<file path="src/rtl/flash_bus_arb.sv">
// Shares one parallel NOR flash pin bundle among the erase (0), write (1) and read (2) engines.
// Round-robin grant, one-cycle launch pulse, registered pad mux, guard gap and watchdog abort.
//
// state | meaning
// IDLE  | pads parked, waiting for any request
// START | one-cycle eng_en pulse to the winner
// BUSY  | pads follow the owner, watchdog running
// GAP   | pads parked, guard time and wait for done to drop
// FAULT | owner held in reset, rst_f low
module flash_bus_arb #(
  parameter int unsigned WDOG_CYC = 5_000_000,
  parameter int unsigned GAP_CYC  = 8,
  parameter int unsigned RST_CYC  = 16
) (
  input  logic        clk,
  input  logic        rst_n,
  input  logic [2:0]  req,
  output logic [2:0]  eng_en,
  input  logic [2:0]  eng_done,
  output logic [2:0]  eng_rst_n,
  input  logic [74:0] eng_a,
  input  logic [47:0] eng_dq,
  input  logic [17:0] eng_ctl,
  output logic [24:0] A,
  output logic [15:0] dq_o,
  output logic        dqe,
  output logic        oe,
  output logic        ce,
  output logic        we,
  output logic        adv,
  output logic        rst_f,
  output logic        wp,
  output logic [2:0]  gnt,
  output logic        busy,
  output logic [2:0]  err
);

  typedef enum logic [2:0] {IDLE, START, BUSY, GAP, FAULT} state_t;

  // control bits are {rst_f, adv, we, ce, oe, dqe}
  localparam logic [5:0] CTL_PARK  = 6'b111110;
  localparam logic [5:0] CTL_FAULT = 6'b011110;

  state_t      state_q, state_d;
  logic [1:0]  owner_q, owner_d;
  logic [1:0]  last_q, last_d;
  logic [31:0] cnt_q, cnt_d;
  logic [2:0]  err_q, err_d;
  logic [24:0] a_q, a_d;
  logic [15:0] dq_q, dq_d;
  logic [5:0]  ctl_q, ctl_d;

  logic [1:0]  win;
  logic [2:0]  win_oh, own_oh;
  logic [24:0] sel_a;
  logic [15:0] sel_dq;
  logic [5:0]  sel_ctl;
  logic        done_w;

  always_comb begin
    win = 2'd0;
    case (last_q)
      2'd0:    win = req[1] ? 2'd1 : (req[2] ? 2'd2 : 2'd0);
      2'd1:    win = req[2] ? 2'd2 : (req[0] ? 2'd0 : 2'd1);
      default: win = req[0] ? 2'd0 : (req[1] ? 2'd1 : 2'd2);
    endcase
  end

  always_comb begin
    win_oh = 3'b001;
    case (win)
      2'd1:    win_oh = 3'b010;
      2'd2:    win_oh = 3'b100;
      default: win_oh = 3'b001;
    endcase
  end

  always_comb begin
    own_oh  = 3'b001;
    sel_a   = eng_a[24:0];
    sel_dq  = eng_dq[15:0];
    sel_ctl = eng_ctl[5:0];
    case (owner_q)
      2'd1: begin
        own_oh  = 3'b010;
        sel_a   = eng_a[49:25];
        sel_dq  = eng_dq[31:16];
        sel_ctl = eng_ctl[11:6];
      end
      2'd2: begin
        own_oh  = 3'b100;
        sel_a   = eng_a[74:50];
        sel_dq  = eng_dq[47:32];
        sel_ctl = eng_ctl[17:12];
      end
      default: ;
    endcase
  end

  assign done_w = |(eng_done & own_oh);

  // The watchdog is a down-counter loaded on launch and also decremented in
  // START, so terminal count in BUSY lands rst_f exactly WDOG_CYC after START.
  always_comb begin
    state_d = state_q;
    owner_d = owner_q;
    last_d  = last_q;
    cnt_d   = cnt_q;
    err_d   = err_q;
    case (state_q)
      IDLE: begin
        if (|req) begin
          state_d = START;
          owner_d = win;
          last_d  = win;
          err_d   = err_q & ~win_oh;
          cnt_d   = WDOG_CYC - 32'd1;
        end
      end
      START: begin
        state_d = BUSY;
        cnt_d   = cnt_q - 32'd1;
      end
      BUSY: begin
        if (done_w) begin
          state_d = GAP;
          cnt_d   = GAP_CYC - 32'd1;
        end else if (cnt_q == 32'd0) begin
          state_d = FAULT;
          cnt_d   = RST_CYC - 32'd1;
          err_d   = err_q | own_oh;
        end else begin
          cnt_d   = cnt_q - 32'd1;
        end
      end
      FAULT: begin
        if (cnt_q == 32'd0) begin
          state_d = GAP;
          cnt_d   = GAP_CYC - 32'd1;
        end else begin
          cnt_d   = cnt_q - 32'd1;
        end
      end
      GAP: begin
        if (cnt_q != 32'd0) begin
          cnt_d = cnt_q - 32'd1;
        end else if (!done_w) begin
          state_d = IDLE;
        end
      end
      default: state_d = IDLE;
    endcase
  end

  // Pads are loaded from the next state so that the done cycle never leaks
  // through and rst_f drops together with the engine reset.
  always_comb begin
    a_d   = '0;
    dq_d  = '0;
    ctl_d = CTL_PARK;
    if (state_d == FAULT) begin
      ctl_d = CTL_FAULT;
    end else if (state_d == BUSY) begin
      a_d   = sel_a;
      dq_d  = sel_dq;
      ctl_d = sel_ctl;
    end
  end

  always_ff @(posedge clk or negedge rst_n) begin
    if (!rst_n) begin
      state_q <= IDLE;
      owner_q <= 2'd0;
      last_q  <= 2'd2;
      cnt_q   <= '0;
      err_q   <= '0;
      a_q     <= '0;
      dq_q    <= '0;
      ctl_q   <= CTL_PARK;
    end else begin
      state_q <= state_d;
      owner_q <= owner_d;
      last_q  <= last_d;
      cnt_q   <= cnt_d;
      err_q   <= err_d;
      a_q     <= a_d;
      dq_q    <= dq_d;
      ctl_q   <= ctl_d;
    end
  end

  assign eng_en    = (state_q == START) ? own_oh : 3'b000;
  assign gnt       = (state_q == START || state_q == BUSY) ? own_oh : 3'b000;
  assign eng_rst_n = (state_q == FAULT) ? ~own_oh : 3'b111;
  assign busy      = (state_q != IDLE);
  assign err       = err_q;
  assign wp        = 1'b1;

  assign A     = a_q;
  assign dq_o  = dq_q;
  assign rst_f = ctl_q[5];
  assign adv   = ctl_q[4];
  assign we    = ctl_q[3];
  assign ce    = ctl_q[2];
  assign oe    = ctl_q[1];
  assign dqe   = ctl_q[0];

endmodule
</file>
<file path="config.mk">
export PLATFORM = asap7
export DESIGN_NAME = flash_bus_arb
export DESIGN_NICKNAME = d
export VERILOG_FILES = /design/src/rtl/flash_bus_arb.sv
export SDC_FILE = /design/constraint.sdc
export NUM_CORES = 1
export LEC_CHECK = 0
export BUFFER_PORTS_ARGS = -buffer_cell BUFx4_ASAP7_75t_R
export CORE_MARGIN = 1
export CORE_UTILIZATION = 40
export CORNER = TC
export DETAILED_ROUTE_END_ITERATION = 6
export PLACE_DENSITY = 0.65
export RECOVER_POWER = 100
export SYNTH_ARGS = -nofsm -noshare
export SYNTH_HDL_FRONTEND = slang
export SYNTH_SLANG_ARGS = --single-unit
</file>
<file path="constraint.sdc">
# times in ps, capacitances in fF
create_clock -name clk -period 990 [get_ports clk]
set_clock_uncertainty 10 [all_clocks]
set_input_delay 49.5 -clock clk [delete_from_list [all_inputs] [get_ports clk]]
set_output_delay 49.5 -clock clk [all_outputs]
set_load 0.5 [all_outputs]
</file>
<file path="asap7_excerpts/config.mk">
# Excerpt of asap7/config.mk
# The design's config.mk overrides what is set with ?=.
export DONT_USE_CELLS          = *x1p*_ASAP7* *xp*_ASAP7*
export DONT_USE_CELLS          += SDF* ICG*
export IO_PLACER_H             ?= M4
export IO_PLACER_V             ?= M5
export PLACE_DENSITY ?= 0.60
export MIN_ROUTING_LAYER       ?= M2
export MIN_CLK_ROUTING_LAYER   ?= M4
export MAX_ROUTING_LAYER       ?= M7
</file>
<file path="asap7_excerpts/tech.lef">
# Excerpt of asap7/lef/asap7_tech_1x_201209.lef
LAYER M2
  TYPE ROUTING ;
  DIRECTION HORIZONTAL ;
  WIDTH 0.018 ;
  PITCH 0.045 0.036 ;
END M2
LAYER M3
  TYPE ROUTING ;
  DIRECTION VERTICAL ;
  PITCH 0.036 ;
  WIDTH 0.018 ;
END M3
LAYER M4
  TYPE ROUTING ;
  DIRECTION HORIZONTAL ;
  PITCH 0.048 ;
  WIDTH 0.024 ;
END M4
LAYER M5
  TYPE ROUTING ;
  DIRECTION VERTICAL ;
  PITCH 0.048 ;
  WIDTH 0.024 ;
END M5
LAYER M6
  TYPE ROUTING ;
  DIRECTION HORIZONTAL ;
  PITCH 0.064 ;
  WIDTH 0.032 ;
END M6
LAYER M7
  TYPE ROUTING ;
  DIRECTION VERTICAL ;
  PITCH 0.064 ;
  WIDTH 0.032 ;
  TYPE ROUTING ;
  DIRECTION VERTICAL ;
END M7
# Excerpt of asap7/lef/asap7sc7p5t_28_R_1x_220121a.lef
SITE asap7sc7p5t
  CLASS CORE ;
  SIZE 0.054 BY 0.270 ;
END asap7sc7p5t
</file>
<file path="asap7_excerpts/setRC.tcl">
# Excerpt of asap7/setRC.tcl
# kohm/um and fF/um, for estimates until the routed wires are extracted.
set_layer_rc -layer M2 -resistance 4.62311E-02 -capacitance 1.84542E-01
set_layer_rc -layer M3 -resistance 3.63251E-02 -capacitance 1.53955E-01
set_layer_rc -layer M4 -resistance 2.03083E-02 -capacitance 1.89434E-01
set_layer_rc -layer M5 -resistance 1.93005E-02 -capacitance 1.71593E-01
set_layer_rc -layer M6 -resistance 1.18619E-02 -capacitance 1.76146E-01
set_layer_rc -layer M7 -resistance 1.25311E-02 -capacitance 1.47030E-01
set_wire_rc -signal -resistance 3.23151E-02 -capacitance 1.73323E-01
set_wire_rc -clock -resistance 5.13971E-02 -capacitance 1.44549E-01
</file>
<file path="asap7_excerpts/cells.lib">
/* Excerpt of the cell library that the flow read, with its values unchanged. Cells: for some kinds
   of gate, the type with the most total area after synthesis (run 1). It also covers part of the
   worst setup path after layout (run 1). Some of that path's arcs have their delay table, in full.
   Where several tables fit an arc's edges, the slowest sets its delay; tables that set no delay on
   this path are left out. The other tables are samples, cut to their first index points. All files
   have the units and conditions of the first. Everything else is left out. */
/* asap7/lib/NLDM/asap7sc7p5t_AO_RVT_TT_nldm_211120.lib.gz */
library (asap7sc7p5t_AO_RVT_TT_nldm_211120) {
  delay_model : table_lookup;
  capacitive_load_unit (1,ff);
  leakage_power_unit : "1pW";
  time_unit : "1ps";
  voltage_unit : "1V";
  nom_temperature : 25;
  nom_voltage : 0.7;
  operating_conditions (PVT_0P7V_25C) {
    process : 1;
    temperature : 25;
    voltage : 0.7;
  }
  cell (AO21x1_ASAP7_75t_R) {
    area : 0.08748;
    leakage_power () {
      value : 121.333;
    }
    pin (Y) {
      direction : output;
      function : "(A1 * A2) + (B)";
    }
    pin (A1) {
      direction : input;
      capacitance : 0.556025;
    }
    pin (A2) {
      direction : input;
      capacitance : 0.57002;
    }
    pin (B) {
      direction : input;
      capacitance : 0.570737;
    }
  }
}
/* asap7/lib/NLDM/asap7sc7p5t_INVBUF_RVT_TT_nldm_220122.lib.gz */
library (asap7sc7p5t_INVBUF_RVT_TT_nldm_211120) {
  lu_table_template (delay_template_7x7_x1) {
    variable_1 : input_net_transition;
    variable_2 : total_output_net_capacitance;
  }
  cell (INVx1_ASAP7_75t_R) {
    area : 0.04374;
    pin (Y) {
      direction : output;
      function : "!A";
      timing () {
        related_pin : "A";
        timing_sense : negative_unate;
        timing_type : combinational;
        cell_fall (delay_template_7x7_x1) {
          index_1 ("5, 10, 20, 40, 80, 160, 320");
          index_2 ("0.72, 1.44, 2.88, 5.76, 11.52, 23.04, 46.08");
          values ( \
            "6.00518, 8.39622, 13.0781, 22.4237, 41.1426, 78.379, 153.031", \
            "7.71302, 10.1596, 14.8368, 24.1492, 42.761, 80.0613, 154.617", \
            "10.1061, 13.3743, 18.4017, 27.697, 46.399, 83.5346, 158.105", \
            "13.269, 17.8226, 24.5832, 35.049, 53.655, 90.7296, 165.181", \
            "17.3575, 23.7179, 33.1966, 47.1425, 68.0362, 105.158, 179.514", \
            "22.5185, 31.2389, 44.3655, 63.7283, 92.1292, 134.491, 208.906", \
            "28.6074, 40.4989, 58.5851, 85.3283, 124.678, 182.428, 267.697" \
          );
        }
      }
    }
    pin (A) {
      direction : input;
      capacitance : 0.619928;
    }
  }
}
/* asap7/lib/NLDM/asap7sc7p5t_OA_RVT_TT_nldm_211120.lib.gz */
library (asap7sc7p5t_OA_RVT_TT_nldm_211120) {
  lu_table_template (delay_template_7x7_x1) {
    variable_1 : input_net_transition;
    variable_2 : total_output_net_capacitance;
  }
  cell (OA211x2_ASAP7_75t_R) {
    area : 0.11664;
    pin (Y) {
      direction : output;
      function : "(A1 * B * C) + (A2 * B * C)";
      timing () {
        related_pin : "C";
        timing_sense : positive_unate;
        timing_type : combinational;
        when : "(A1 * A2 * B)";
        cell_fall (delay_template_7x7_x1) {
          index_1 ("5, 10, 20, 40, 80, 160, 320");
          index_2 ("1.44, 2.88, 5.76, 11.52, 23.04, 46.08, 92.16");
          values ( \
            "37.0058, 41.0607, 47.5157, 58.1901, 77.7215, 115.512, 190.652", \
            "38.6479, 42.7264, 49.1665, 59.8445, 79.4002, 117.215, 192.336", \
            "42.104, 46.1781, 52.5883, 63.3702, 82.926, 120.724, 195.861", \
            "49.774, 53.8421, 60.2916, 71.0875, 90.6308, 128.458, 203.58", \
            "64.0913, 68.2256, 74.6866, 85.4773, 104.973, 142.811, 217.838", \
            "86.499, 91.0953, 98.195, 109.334, 129.061, 166.855, 241.953", \
            "118.42, 123.889, 131.769, 143.737, 163.894, 201.632, 276.585" \
          );
        }
      }
    }
    pin (A1) {
      direction : input;
      capacitance : 0.488092;
    }
    pin (A2) {
      direction : input;
      capacitance : 0.516908;
    }
    pin (B) {
      direction : input;
      capacitance : 0.393812;
    }
    pin (C) {
      direction : input;
      capacitance : 0.404454;
    }
  }
}
/* asap7/lib/NLDM/asap7sc7p5t_SEQ_RVT_TT_nldm_220123.lib */
library (asap7sc7p5t_SEQ_RVT_TT_nldm_220123) {
  power_lut_template (passive_power_template_7x1) {
    variable_1 : input_transition_time;
  }
  cell (DFFASRHQNx1_ASAP7_75t_R) {
    area : 0.37908;
    leakage_power () {
      value : 288.555;
    }
    pin (QN) {
      direction : output;
      function : "IQN";
    }
    pin (CLK) {
      direction : input;
      capacitance : 0.462899;
      internal_power () {
        when : "(!D * !RESETN * !SETN * !QN)";
        rise_power (passive_power_template_7x1) {
          index_1 ("5, 10");
          values ( \
            "0.267014, 0.264108" \
          );
        }
      }
    }
    pin (D) {
      direction : input;
      capacitance : 0.561679;
    }
    pin (RESETN) {
      direction : input;
      capacitance : 0.73979;
    }
    pin (SETN) {
      direction : input;
      capacitance : 1.07945;
    }
    ff (IQN,IQNN) {
      clear : "!SETN";
      clocked_on : "CLK";
      next_state : "!D";
      preset : "!RESETN";
    }
  }
}
/* asap7/lib/NLDM/asap7sc7p5t_SIMPLE_RVT_TT_nldm_211120.lib.gz */
library (asap7sc7p5t_SIMPLE_RVT_TT_nldm_211120) {
  cell (AND2x2_ASAP7_75t_R) {
    area : 0.08748;
    leakage_power () {
      value : 149.786;
    }
    pin (Y) {
      direction : output;
      function : "(A * B)";
    }
    pin (A) {
      direction : input;
      capacitance : 0.483326;
    }
    pin (B) {
      direction : input;
      capacitance : 0.526322;
    }
  }
}
</file>
=== Word level (Yosys, flattened, before mapping) ===
Cells that the tools add are included.
W data, S select, Z words.

* Output and inout port bits: 61
* Bits in registers: 89
* Input bits: 149
* Logic and storage cells: 80

* $add $sub $neg: 1
* Reductions and logical operators: 13
* Bitwise logic cells: 5
* Mux-type cells: 38
* Equality and inequality tests: 15

{| class="wikitable"
|+ Operator list
! cell !! count
|-
| $mux W32 || 5
|-
| $pmux W32 S5 || 1
|-
| $mux W25 || 2
|-
| $pmux W25 S2 || 1
|-
| $mux W3 || 12
|-
| $logic_not A32 Y1 || 1
|-
| $mux W16 || 2
|-
| $pmux W16 S2 || 1
|-
| $reduce_bool A32 Y1 || 1
|-
| $sub A32 B1 Y32 const B || 1
|-
| $pmux W3 S2 || 3
|-
| $pmux W3 S5 || 1
|-
| $mux W6 || 2
|-
| $pmux W6 S2 || 1
|-
| $mux W2 || 5
|-
| $eq A3 B2 Y1 const B || 3
|-
| $ne A2 B2 Y1 const B || 4
|-
| $and A3 B3 Y3 || 2
|-
| $eq A2 B1 Y1 const B || 3
|-
| $eq A3 B3 Y1 const B || 2
|-
| $not A3 Y3 || 2
|-
| $reduce_or A3 Y1 || 2
|-
| $reduce_bool A5 Y1 || 1
|-
| $eq A2 B2 Y1 const B || 2
|-
| other kinds (12) || 12
|}

=== Depth between registers and ports, before layout ===
Gate-level depths: netlist (run 1).

* Depth in word-level cells: 10
* Gate-level depth with buffers: 9
* Gate-level depth less buffers: 6

=== Worst setup path before layout (run 1) ===
OpenSTA, ideal clock, no wires.

* Path type: register to register
* Start: reg cnt_q[22]
* End: reg cnt_q[3]
* Clock period less this slack: 332.2 ps
* Buffers on the path: 2
* Setup slack: 657.8 ps
* Stages on the path, launching flop included: 8
* Library setup time: 28.0 ps
* Data required time: 952.0 ps
* Arrival: 294.2 ps
* Path through: DFFASRHQNx1 -> AND4x1 -> AND5x1 -> AOI21x1 -> BUFx3 -> BUFx2 -> AND2x2 -> AOI22x1

* Word-level cells in the longest chain between the ends: 4
* Elaborated cells on any way between the ends: 8
* Those cells by class: 1 x eq/ne; 4 x mux; 3 x reduce/logical

{| class="wikitable"
|+ Ends and longest elaborated chain
! what !! line !! text
|-
| start: declaration || 47 || <nowiki>logic [31:0] cnt_q, cnt_d;</nowiki>
|-
| start signal: assignment || 184 || <nowiki>cnt_q <= cnt_d;</nowiki>
|-
| $logic_not A32 Y1 || 128, 137 ||
|-
| $mux W32 || 128 || <nowiki>end else if (cnt_q == 32'd0) begin</nowiki>
|-
| $mux W32 || 125 || <nowiki>if (done_w) begin</nowiki>
|-
| $pmux W32 S5 || 110 || <nowiki>case (state_q)</nowiki>
|}

Parallel ways exist; a longest one is shown, timed or not.
A chain may end at the register's enable or synchronous reset.

=== Final worst setup path (run 1) ===
* Start: reg owner_q[1]
* End: reg a_q[16], in the netlist A[16]

* Word-level cells in the longest chain between the ends: 10
* Elaborated cells on any way between the ends: 14
* Those cells by class: 4 x eq/ne; 8 x mux; 1 x bitwise; 1 x reduce/logical

{| class="wikitable"
|+ Ends and longest elaborated chain
! what !! line !! text
|-
| start: declaration || 45 || <nowiki>logic [1:0] owner_q, owner_d;</nowiki>
|-
| start signal: assignment || 182 || <nowiki>owner_q <= owner_d;</nowiki>
|-
| $eq A2 B2 Y1 / $eq A2 B1 Y1 (equally long branches) || 83 || <nowiki>case (owner_q)</nowiki>
|-
| $pmux W3 S2 || 83 ||
|-
| $and A3 B3 Y3 || 100 || <nowiki>assign done_w = |(eng_done & own_oh);</nowiki>
|-
| $reduce_or A3 Y1 || 100 ||
|-
| $mux W3 || 147 || <nowiki>end else if (!done_w) begin</nowiki>
|-
| $mux W3 || 145 || <nowiki>if (cnt_q != 32'd0) begin</nowiki>
|-
| $pmux W3 S5 || 110 ||
|-
| $eq A3 B2 Y1 || 163 || <nowiki>end else if (state_d == BUSY) begin</nowiki>
|-
| $mux W25 || 163 ||
|-
| $mux W25 * || 161 || <nowiki>if (state_d == FAULT) begin</nowiki>
|-
| named net a_d[16] || 49 || <nowiki>logic [24:0] a_q, a_d;</nowiki>
|-
| end signal: assignment || 177 || <nowiki>a_q <= '0;</nowiki>
|-
| end signal: assignment || 186 || <nowiki>a_q <= a_d;</nowiki>
|-
| end: declaration || 49 ||
|}

The timed path passes the listed nets; every way through them passes the cells marked *.

=== Use of the excerpt's cells after synthesis (run 1) ===
{| class="wikitable"
|+ Instances and area
! cell type !! count !! area (sq um)
|-
| DFFASRHQNx1 || 88 || 33.359
|-
| AND2x2 || 104 || 9.098
|-
| AO21x1 || 98 || 8.573
|-
| OA211x2 || 53 || 6.182
|-
| INVx1 || 70 || 3.062
|-
| other types (26) || 281 || 27.600
|-
| total || 694 || 87.874
|}

=== Slew, load and delay along the final worst setup path (run 1) ===
Loads are pin plus wire capacitance. Wire resistance can move a delay away from a plain table lookup.

* Path type: register to register
* Clock arrival at the launching flip-flop: 64.6 ps

{| class="wikitable"
|+ Arcs
! cell type !! arc !! edge in and out !! input wire delay (ps) !! slew at the input (ps) !! load (fF) !! arc delay (ps)
|-
| DFFASRHQNx1 || CLK->QN || rise->rise || 0.0 || 26.1 || 0.60 || 57.2
|-
| BUFx2 || A->Y || rise->rise || 0.0 || 17.5 || 38.18 || 88.0
|-
| INVx1 || A->Y || rise->fall || 13.4 || 190.3 || 35.06 || 176.8
|-
| OA211x2 || C->Y || fall->fall || 11.9 || 282.2 || 2.22 || 113.7
|-
| NOR2x1 || A->Y || fall->rise || 0.1 || 26.6 || 1.64 || 18.8
|-
| OR4x1 || C->Y || rise->rise || 0.1 || 22.4 || 1.04 || 21.3
|-
| AOI21x1 || A2->Y || rise->fall || 0.1 || 14.4 || 0.66 || 9.7
|-
| BUFx2 || A->Y || fall->fall || 0.0 || 16.5 || 32.40 || 66.4
|-
| OA211x2 || C->Y || fall->fall || 14.9 || 134.3 || 0.73 || 77.1
|}

* Arrival: 734.2 ps
* Data required time: 1,040.0 ps
* Setup slack: 305.9 ps

==> impl_metrics.tcl, run 1 <==
set metrics [dict create \
    status "complete, but fails checks" \
    violations "slew limit" \
    worstPathArrival_ps 734 \
    die_w_um 16.8 \
    diodes 0 \
    timing.fmax_mhz 1460 \
    start_util 0.409 \
    dp_slack_ps 449 \
    grt_max_degree 108 \
    max-cap-violations 0 \
    cp_max_fo 53 \
    worst_ep_required_time_ps 1040 \
    p_total_uw 345 \
    postRouteAntennaNets 0 \
    cts_tree "done" \
    clockBufferDepth 2 \
    design.core.area_sq_um 215 \
    track_usage 0.0921 \
    nets 1104 \
    routed-wl-m4_um 332 \
    fin_cells 1068 \
    grt_pass1_vias 6756 \
    die_area_sq_um 283 \
    combinationalPowerShare 0.465 \
    cts_inserted_buffers 9 \
    leakagePower_nw 99.8 \
    wl_per_cell_um 1.98 \
    yosysTopAreaCellShare 0.380 \
    r2r_cells 8 \
    place_inst 1052 \
    clkTransAtPathRegs_ps 26 \
    ctsResizeCount 0 \
    routed_wirelength_um 2110 \
    timing.rr.end "A[16]" \
    synth.cell_area_sq_um 87.9 \
    slew_headroom -0.275 \
    clkPwrFrac 0.195 \
    clk_latency_ps 65 \
    die_h_um 16.8 \
    setup-tns-final_ps 0 \
    wl_m3_um 940 \
    switchingPower_uw 124 \
    gr-total-overflow 0 \
    drive_gt1_frac 0.495 \
    place_area_sq_um 113 \
    place_hpwl_um 1580 \
    place_congestion 0.565 \
    drtIter0Drc 114 \
    synth_ff_type "DFFASRHQNx1" \
    grt_setup_unrepaired "false" \
    slew_viol_final 249 \
    finalCriticalPeriod_ps 684 \
    r2r_start "owner_q[1]" \
    synth_cells 694 \
    worstSetupPathType "reg -> reg" \
    crit_path_end_kind "flip-flop" \
    start_kind "flip-flop" \
    top_layer_used "M5" \
    area_growth_pct 29.9 \
    synth_seq_area_share 0.380 \
    vias 6965 \
    clkSinkCount 88 \
    netSwitchingFraction 0.359 \
    yosys_warnings 1 \
    root_buffer "BUFx4" \
    power.density_nw_per_um2 3020 \
    drc 0 \
    min_path_type "in -> reg" \
    seqPwrFrac 0.340 \
    synth_top_cells_by_count "104 x AND2x2, 98 x AO21x1, 88 x DFFASRHQNx1, 70 x INVx1, 53 x OA211x2" \
    postCtsSetupRepairBufs 0 \
    setup_viol 0 \
    worstMarginPinSlew_ps 408 \
    crit_path_end "A[16]" \
    yosysMostFrequentCell "AND2x2" \
    yosysTopAreaCell "DFFASRHQNx1" \
    r2r_slack_ps 306 \
    drt-pass1-iter-count 4 \
    hold_viol_final 0 \
    portBuffers 208 \
    setup_ws_ps 306 \
    synth_area_per_cell_sq_um 0.127 \
    cts_hold_buf 0 \
    via_per_inst 6.52 \
    yosysUniqueCellTypes 31 \
    row_count 54 \
    synthTopCellsByArea "DFFASRHQNx1 38%, AND2x2 10%, AO21x1 9.8%" \
    fin_area_sq_um 114 \
    grt_pass1_wl_um 3350 \
    p_int_uw 221 \
    startpoint "owner_q[1]" \
    drt-m2-wl_um 707 \
    ys_seq_elements 88 \
    max-vdd-ir-drop_v 0.00124 \
    async_flop_share 1.00 \
    num_io_pins 210 \
    fin_crit_sh 0.691 \
    cts-htree-levels 3 \
]
## worst min path at each step
stage	cells after the start	from	slack, ps	endpoint
after global placement	1	err[0]	50	err[0]
after detailed placement	1	err[0]	50	err[0]
final	4	req[0]	12	err[0]
after global routing	4	req[0]	10	err[0]
after CTS	4	req[0]	9	err[0]
after floorplan	0	rst_n	13	ctl_q[1]
## sequential cells by signal (all words and copies together), names as in the netlist
name	cells
dq_o	16
cnt_q	32
state_q	3
owner_q	2
A	25
err	3
last_q	1
ctl_q	6
## power groups by stage
stage	sequential [mW]	combinational, mW	clock [mW]
detailed placement	0.120	0.159	0
global placement	0.120	0.158	0
floorplan	0.115	0.135	0
global route	0.119	0.169	0.0713
finish	0.118	0.160	0.0673
CTS	0.117	0.159	0.0682
## cell type report
class	count	area [sq um]
Sequential cell	88	33.4
Timing Repair Buffer	213	21.7
Tie cell	89	3.89
Inverter	71	3.11
Clock inverter	1	0.0875
Tap cell	108	3.15
Multi-Input combinational cell	483	47.2
Fill cell	1214	101
Clock buffer	15	1.72
## metrics by stage
step                       util  hold WS, ps
final                     0.531         11.9
after global routing      0.531         9.78
after floorplan               -         12.8
after global placement    0.523         50.4
after detailed placement  0.524         50.4
after CTS                 0.532         8.81
## placed cells by master (no fill, tap or decap), types with 7 or more instances in the layout
cell type and instances:
AND2x2 104, AND3x1 22, AND4x1 17, AND5x1 7, AO21x1 98, AOI21x1 14, BUFx2 7, BUFx4 216
DFFASRHQNx1 88, INVx1 71, NAND2x1 29, NOR2x1 20, OA211x2 53, OA21x2 28, OAI21x1 9, OR2x2 46
OR3x1 10, TIEHIx1 89, XNOR2x2 10
## per-layer routing
| metal | up-vias | GRT usage |
|---|---|---|
| M3 | 415 | 0.167 |
| M6 | 0 | 0 |
| M2 | 3659 | 0.180 |
| M4 | 130 | 0.0711 |
| M1 | 2761 | - |
| M5 | 0 | 0.0395 |
| M7 | - | 0 |
## critical path, cell delays in order (launching register included)
cell and delay, ps:
DFFASRHQNx1 57, BUFx2 88, INVx1 177, OA211x2 114
NOR2x1 19, OR4x1 21, AOI21x1 10, BUFx2 66
OA211x2 77
## cells by family after synthesis
group,synth area share
and+or+nand+nor,0.272
xor gates and xnor gates,0.0237
DFF,0.380
AOI/OAI and AO/OA,0.241
other,0.000498
buffers and inverters,0.0831
(Power assumes the default switching activity.)
==> inputs of run 2 (changes only) <==
PLACE_DENSITY = 0.68   (was 0.65)
clock period = 579 ps   (was 990 ps; I/O delays follow)
==> run 2 against run 1 <==
The flow still finishes with violations (slew limit). Total power increased by 67%. Critical path type is now reg -> out. Non-clock buffer count increased by 17. Cell count increased by 1.6%. Core utilization increased by 0.39 points. Clock-buffer cell count decreased by 1. Register-to-register slack got worse by 190 ps.
==> impl_metrics.tcl, run 2 (same netlist as run 1, synthesis figures left out) <==
set metrics [dict create \
    cts_tree "done" \
    leakagePower_nw 100 \
    drtIter0Drc 139 \
    cts-htree-levels 3 \
    worstPathArrival_ps 464 \
    routed_wirelength_um 2110 \
    design.core.area_sq_um 215 \
    track_usage 0.0918 \
    grt_pass1_vias 6694 \
    grt_pass1_wl_um 3310 \
    slew_headroom -0.425 \
    start_util 0.409 \
    largest_reg_flops 32 \
    postRouteAntennaNets 0 \
    max-vdd-ir-drop_v 0.00205 \
    root_buffer "BUFx4" \
    via_per_inst 6.42 \
    regMostFlops "cnt_q" \
    gr-total-overflow 0 \
    clockBufferDepth 2 \
    postCtsSetupRepairBufs 0 \
    worstSetupPathType "reg -> out" \
    nets 1121 \
    finalCriticalPeriod_ps 503 \
    vias 6961 \
    drt-pass1-iter-count 3 \
    drive_gt1_frac 0.506 \
    layout_commonest_cell "BUFx4" \
    grt_setup_unrepaired "false" \
    place_congestion 0.572 \
    fillers 1225 \
    power.density_nw_per_um2 5000 \
    clkTransAtPathRegs_ps 28 \
    cp_cell_sequence "INVx3, BUFx2, AND3x1, BUFx4" \
    min_path_type "in -> reg" \
    row_count 54 \
    cp_max_fo 73 \
    setup-tns-final_ps 0 \
    cts_inserted_buffers 9 \
    clk_latency_ps 65 \
    die_h_um 16.8 \
    num_io_pins 210 \
    worst_ep_required_time_ps 540 \
    wl_per_cell_um 1.94 \
    die_area_sq_um 283 \
    status "complete, but fails checks" \
    crit_path_end_kind "output port" \
    hold_viol_final 0 \
    grt_max_degree 89 \
    place_hpwl_um 1590 \
    drc 0 \
    violations "slew limit" \
    portBuffers 208 \
    fin_hold_ws_ps 5.96 \
    fin_crit_sh 0.869 \
    r2r_slack_ps 119 \
    slowest_delay_ps 125 \
    start_kind "flip-flop" \
    max-cap-violations 0 \
    setup_viol 0 \
    die_w_um 16.8 \
    worstMarginPinSlew_ps 456 \
    clkSinkCount 88 \
    diodes 0 \
    timing.fmax_mhz 1990 \
    slew_viol_final 89 \
    cp_slowest_cell "DFFASRHQNx1" \
    final_cell_mix "216 x BUFx4, 104 x AND2x2, 98 x AO21x1, 89 x TIEHIx1, 88 x DFFASRHQNx1" \
    area_growth_pct 30.9 \
]
-- run 2: cell types whose count changed in the layout (fill, tap and decap cells not counted) --
cell    previous run  this run
BUFx2              7        26
BUFx10             3         0
INVx1             71        69
BUFx3              1         2
BUFx8              1         0
INVx2              0         1
INVx3              0         1
INVx5              0         1
-- run 2: metal layers --
layer	GRT usage	wire, um
M4	0.0726	327
M7	0	0
M3	0.165	938
M5	0.0259	88
M6	0	0
M2	0.191	753
-- run 2: worst paths after layout --
path | start | endpoint | cells after the start
min | eng_a[37] | A[12] | 3
max | owner_q[0] | eng_en[1] | 4
max reg2reg | owner_q[0] | dq_o[12] | 5
max in group asynchronous | rst_n | ctl_q[3] | 3
min in group asynchronous | rst_n | err[1] | 3
min reg2reg | err[0] | err[0] | 1
-- run 2: worst max-delay path: cells and delay by family, from the launching register on --
family / cells / cell delay [ps]
DFF: 1 / 125
and+or+nand+nor: 1 / 37
buffers and inverters: 3 / 210
-- run 2: layout make-up --
cell class,instances,area [sq um],share of cell area
clock buffer,14,1.28,0.0112
clock inverter,2,0.190,0.00165
inverter,71,3.15,0.0274
multi-input combinational,483,47.2,0.410
sequential,88,33.4,0.290
tap,108,3.15,0.0274
tie,89,3.89,0.0338
timing repair buffer,230,22.8,0.199
-- run 2: where the power goes --
group	switching (mW)	total, mW	internal (mW)
registers	0.0397	0.205	0.165
logic	0.112	0.271	0.159
clock network	0.0616	0.100	0.0384
total	0.213	0.575	0.362
-- run 2: through the flow --
step	power (mW)	utilization	worst slack (ps)	area [sq um]	instances
after global routing	0.599	0.535	52.5	115	1085
after CTS	0.575	0.534	90.3	115	1081
after detailed placement	0.475	0.523	165	112	1053
after global placement	0.474	0.523	168	112	1053
final	0.575	0.535	76.0	115	1085
after floorplan	0.428	-	247	91.7	782
-- run 2: timing repair --
item,4_1_cts,5_1_grt
hold buffers,12,4
endpoints found under the hold margin,20,10
resized for setup,0,0
==> inputs of run 3 (changes only) <==
ABC_AREA = 1   (was unset)
PLACE_DENSITY = 0.69   (was 0.68)
==> run 3 against run 2 <==
The flow still finishes with violations (slew limit). Wire length rose by 0.71%. Hold slack got worse by 3.7 ps. Non-clock buffer count rose by 27. Sequential share of layout area rose by 1.0 points. Maximum frequency rose by 2.1%. Total power fell by 52%. Synthesized cell count fell by 17%. Critical path type is now reg -> reg.
==> impl_metrics.tcl, run 3 <==
set metrics [dict create \
    num_io_pins 210 \
    max-cap-violations 0 \
    root_buffer "BUFx4" \
    worst_ep_required_time_ps 618 \
    grt_pass1_vias 6042 \
    regMostFlops "cnt_q" \
    wl_per_cell_um 2.09 \
    hold_viol_final 0 \
    slew_viol_final 89 \
    design.core.area_sq_um 200 \
    place_hpwl_um 1660 \
    fillers 1080 \
    diodes 0 \
    cts-htree-levels 3 \
    area_growth_pct 35.4 \
    min_path_type "in -> reg" \
    yosysMostFrequentCell "DFFASRHQNx1" \
    routed_wirelength_um 2120 \
    place_congestion 0.585 \
    fin_crit_sh 0.851 \
    crit_path_end_kind "flip-flop" \
    final_cell_mix "216 x BUFx4, 89 x TIEHIx1, 88 x DFFASRHQNx1, 88 x INVx1, 49 x AO21x1" \
    cp_max_fo 16 \
    status "complete, but fails checks" \
    portBuffers 208 \
    routed-wl-m4_um 256 \
    r2r_cells 10 \
    synthTopCellsByArea "DFFASRHQNx1 41%, AND2x4 7.1%, AO21x1 5.1%" \
    critical_path.most_common_cell "NAND2x1" \
    drt-pass1-iter-count 4 \
    worstSetupPathType "reg -> reg" \
    slew_headroom -0.402 \
    die_area_sq_um 266 \
    fin_hold_ws_ps 2.28 \
    track_usage 0.0977 \
    violations "slew limit" \
    p_total_uw 277 \
    layout_commonest_cell "BUFx4" \
    cts_tree "done" \
    yosysTopAreaCellShare 0.406 \
    worstHoldPathCells 3 \
    top_layer_used "M5" \
    die_h_um 16.3 \
    nets 1054 \
    die_w_um 16.3 \
    yosys_warnings 1 \
    worstMarginPinSlew_ps 449 \
    startpoint "owner_q[0]" \
    clockBufferDepth 2 \
    synth_cells 579 \
    cp_cell_sequence "INVx1, NOR2x1, INVx2, NAND2x1, OAI21x1, NAND2x2, NAND3x1, NAND2x1, INVx3, OR3x1" \
    multi_input_area_sq_um 39.9 \
    clk_latency_ps 66 \
    async_flop_share 1.00 \
    drtIter0Drc 146 \
    gr-total-overflow 0 \
    r2r_start "owner_q[0]" \
    synth_seq_area_share 0.406 \
    synth_top_cells_by_count "88 x DFFASRHQNx1, 86 x INVx1, 48 x AO21x1, 40 x AND2x4, 38 x NAND2x1" \
    ys_seq_elements 88 \
    drive_gt1_frac 0.420 \
    wl_m3_um 1030 \
    worstPathArrival_ps 532 \
    postCtsSetupRepairBufs 0 \
    slowest_delay_ps 83 \
    clkSinkCount 88 \
    finalCriticalPeriod_ps 493 \
    cp_slowest_cell "DFFASRHQNx1" \
    start_kind "flip-flop" \
    row_count 52 \
    cts_inserted_buffers 9 \
    synth_area_per_cell_sq_um 0.142 \
    vias 6466 \
    power.density_nw_per_um2 2490 \
    synth_ff_type "DFFASRHQNx1" \
    leakagePower_nw 102 \
    setup-tns-final_ps 0 \
    setup_viol 0 \
    worstHoldStart "eng_a[59]" \
    timing.fmax_mhz 2030 \
    yosysUniqueCellTypes 35 \
    regArea_sq_um 33.4 \
    yosysTopAreaCell "DFFASRHQNx1" \
    drt-m2-wl_um 729 \
    postRouteAntennaNets 0 \
    largest_reg_flops 32 \
    grt_setup_unrepaired "false" \
    start_util 0.410 \
    grt_pass1_wl_um 3250 \
    grt_max_degree 89 \
    max-vdd-ir-drop_v 0.00111 \
    clkTransAtPathRegs_ps 26 \
    drc 0 \
    via_per_inst 6.38 \
    synth.cell_area_sq_um 82.1 \
]
## run 3: per-stage QoR
stage / std cells / cell area [sq um] / utilization / setup WS [ps]
floorplan: 667 / 85.9 / - / 222
global placement: 955 / 107 / 0.537 / 139
detailed placement: 955 / 107 / 0.537 / 132
CTS: 1005 / 112 / 0.559 / 128
global route: 1014 / 111 / 0.555 / 57.2
finish: 1014 / 111 / 0.555 / 86.4
## run 3: metal layers
metal  global-route usage  vias to the layer above
M1                      -                     2461
M2                  0.214                     3365
M3                  0.196                      492
M4                 0.0305                      148
M5                 0.0380                        0
M6                      0                        0
M7                      0                        -
## run 3: path summary, 6_finish.rpt
| check | to | slack [ps] |
|---|---|---|
| min in group asynchronous | A[24] | 56 |
| worst min register to register | cnt_q[2] | 52 |
| worst min-delay path | A[9] | 2 |
| max in group asynchronous | ctl_q[5] | 323 |
| worst max register to register | cnt_q[1] | 86 |
| worst max-delay path | cnt_q[1] | 86 |
## run 3: power breakdown
part / leakage [nW] / switching (mW) / internal [mW]
Sequential: 14.2 / 0 / 0.113
Clock: 2.40 / 0.0622 / 0.0551
Combinational: 85.9 / 0.0162 / 0.0300
## run 3: timing repair
item	CTS	global route
endpoints found under the hold margin	59	9
resized for setup	0	0
hold buffers	34	9
## run 3: kinds of logic (layout without fill, tap and decap cells)
kind of cell,count (synthesis),count (layout),share of synthesized area
AND/OR/NAND/NOR,197,197,0.260
other,1,89,0.000533
flip-flops,88,88,0.406
buffers and inverters,122,365,0.0904
AO/OA/AOI/OAI,157,157,0.215
XOR/XNOR,14,14,0.0274
## run 3: final cells by class
| cell class | instances | area share |
|---|---|---|
| repair buffers | 257 | 0.224 |
| multi-input cells | 368 | 0.360 |
| clock inverters | 3 | 0.00236 |
| flip-flops and latches | 88 | 0.300 |
| inverters | 92 | 0.0369 |
| clock buffers | 13 | 0.0148 |
| tie cells | 89 | 0.0350 |
| well taps | 104 | 0.0273 |
## run 3: worst max-delay path: cells and delay by family, from the launching register on
family	cells	cell delay [ps]
AOI/OAI and AO/OA	1	24
buffers and inverters	3	128
DFF	1	83
and+or+nand+nor	6	227
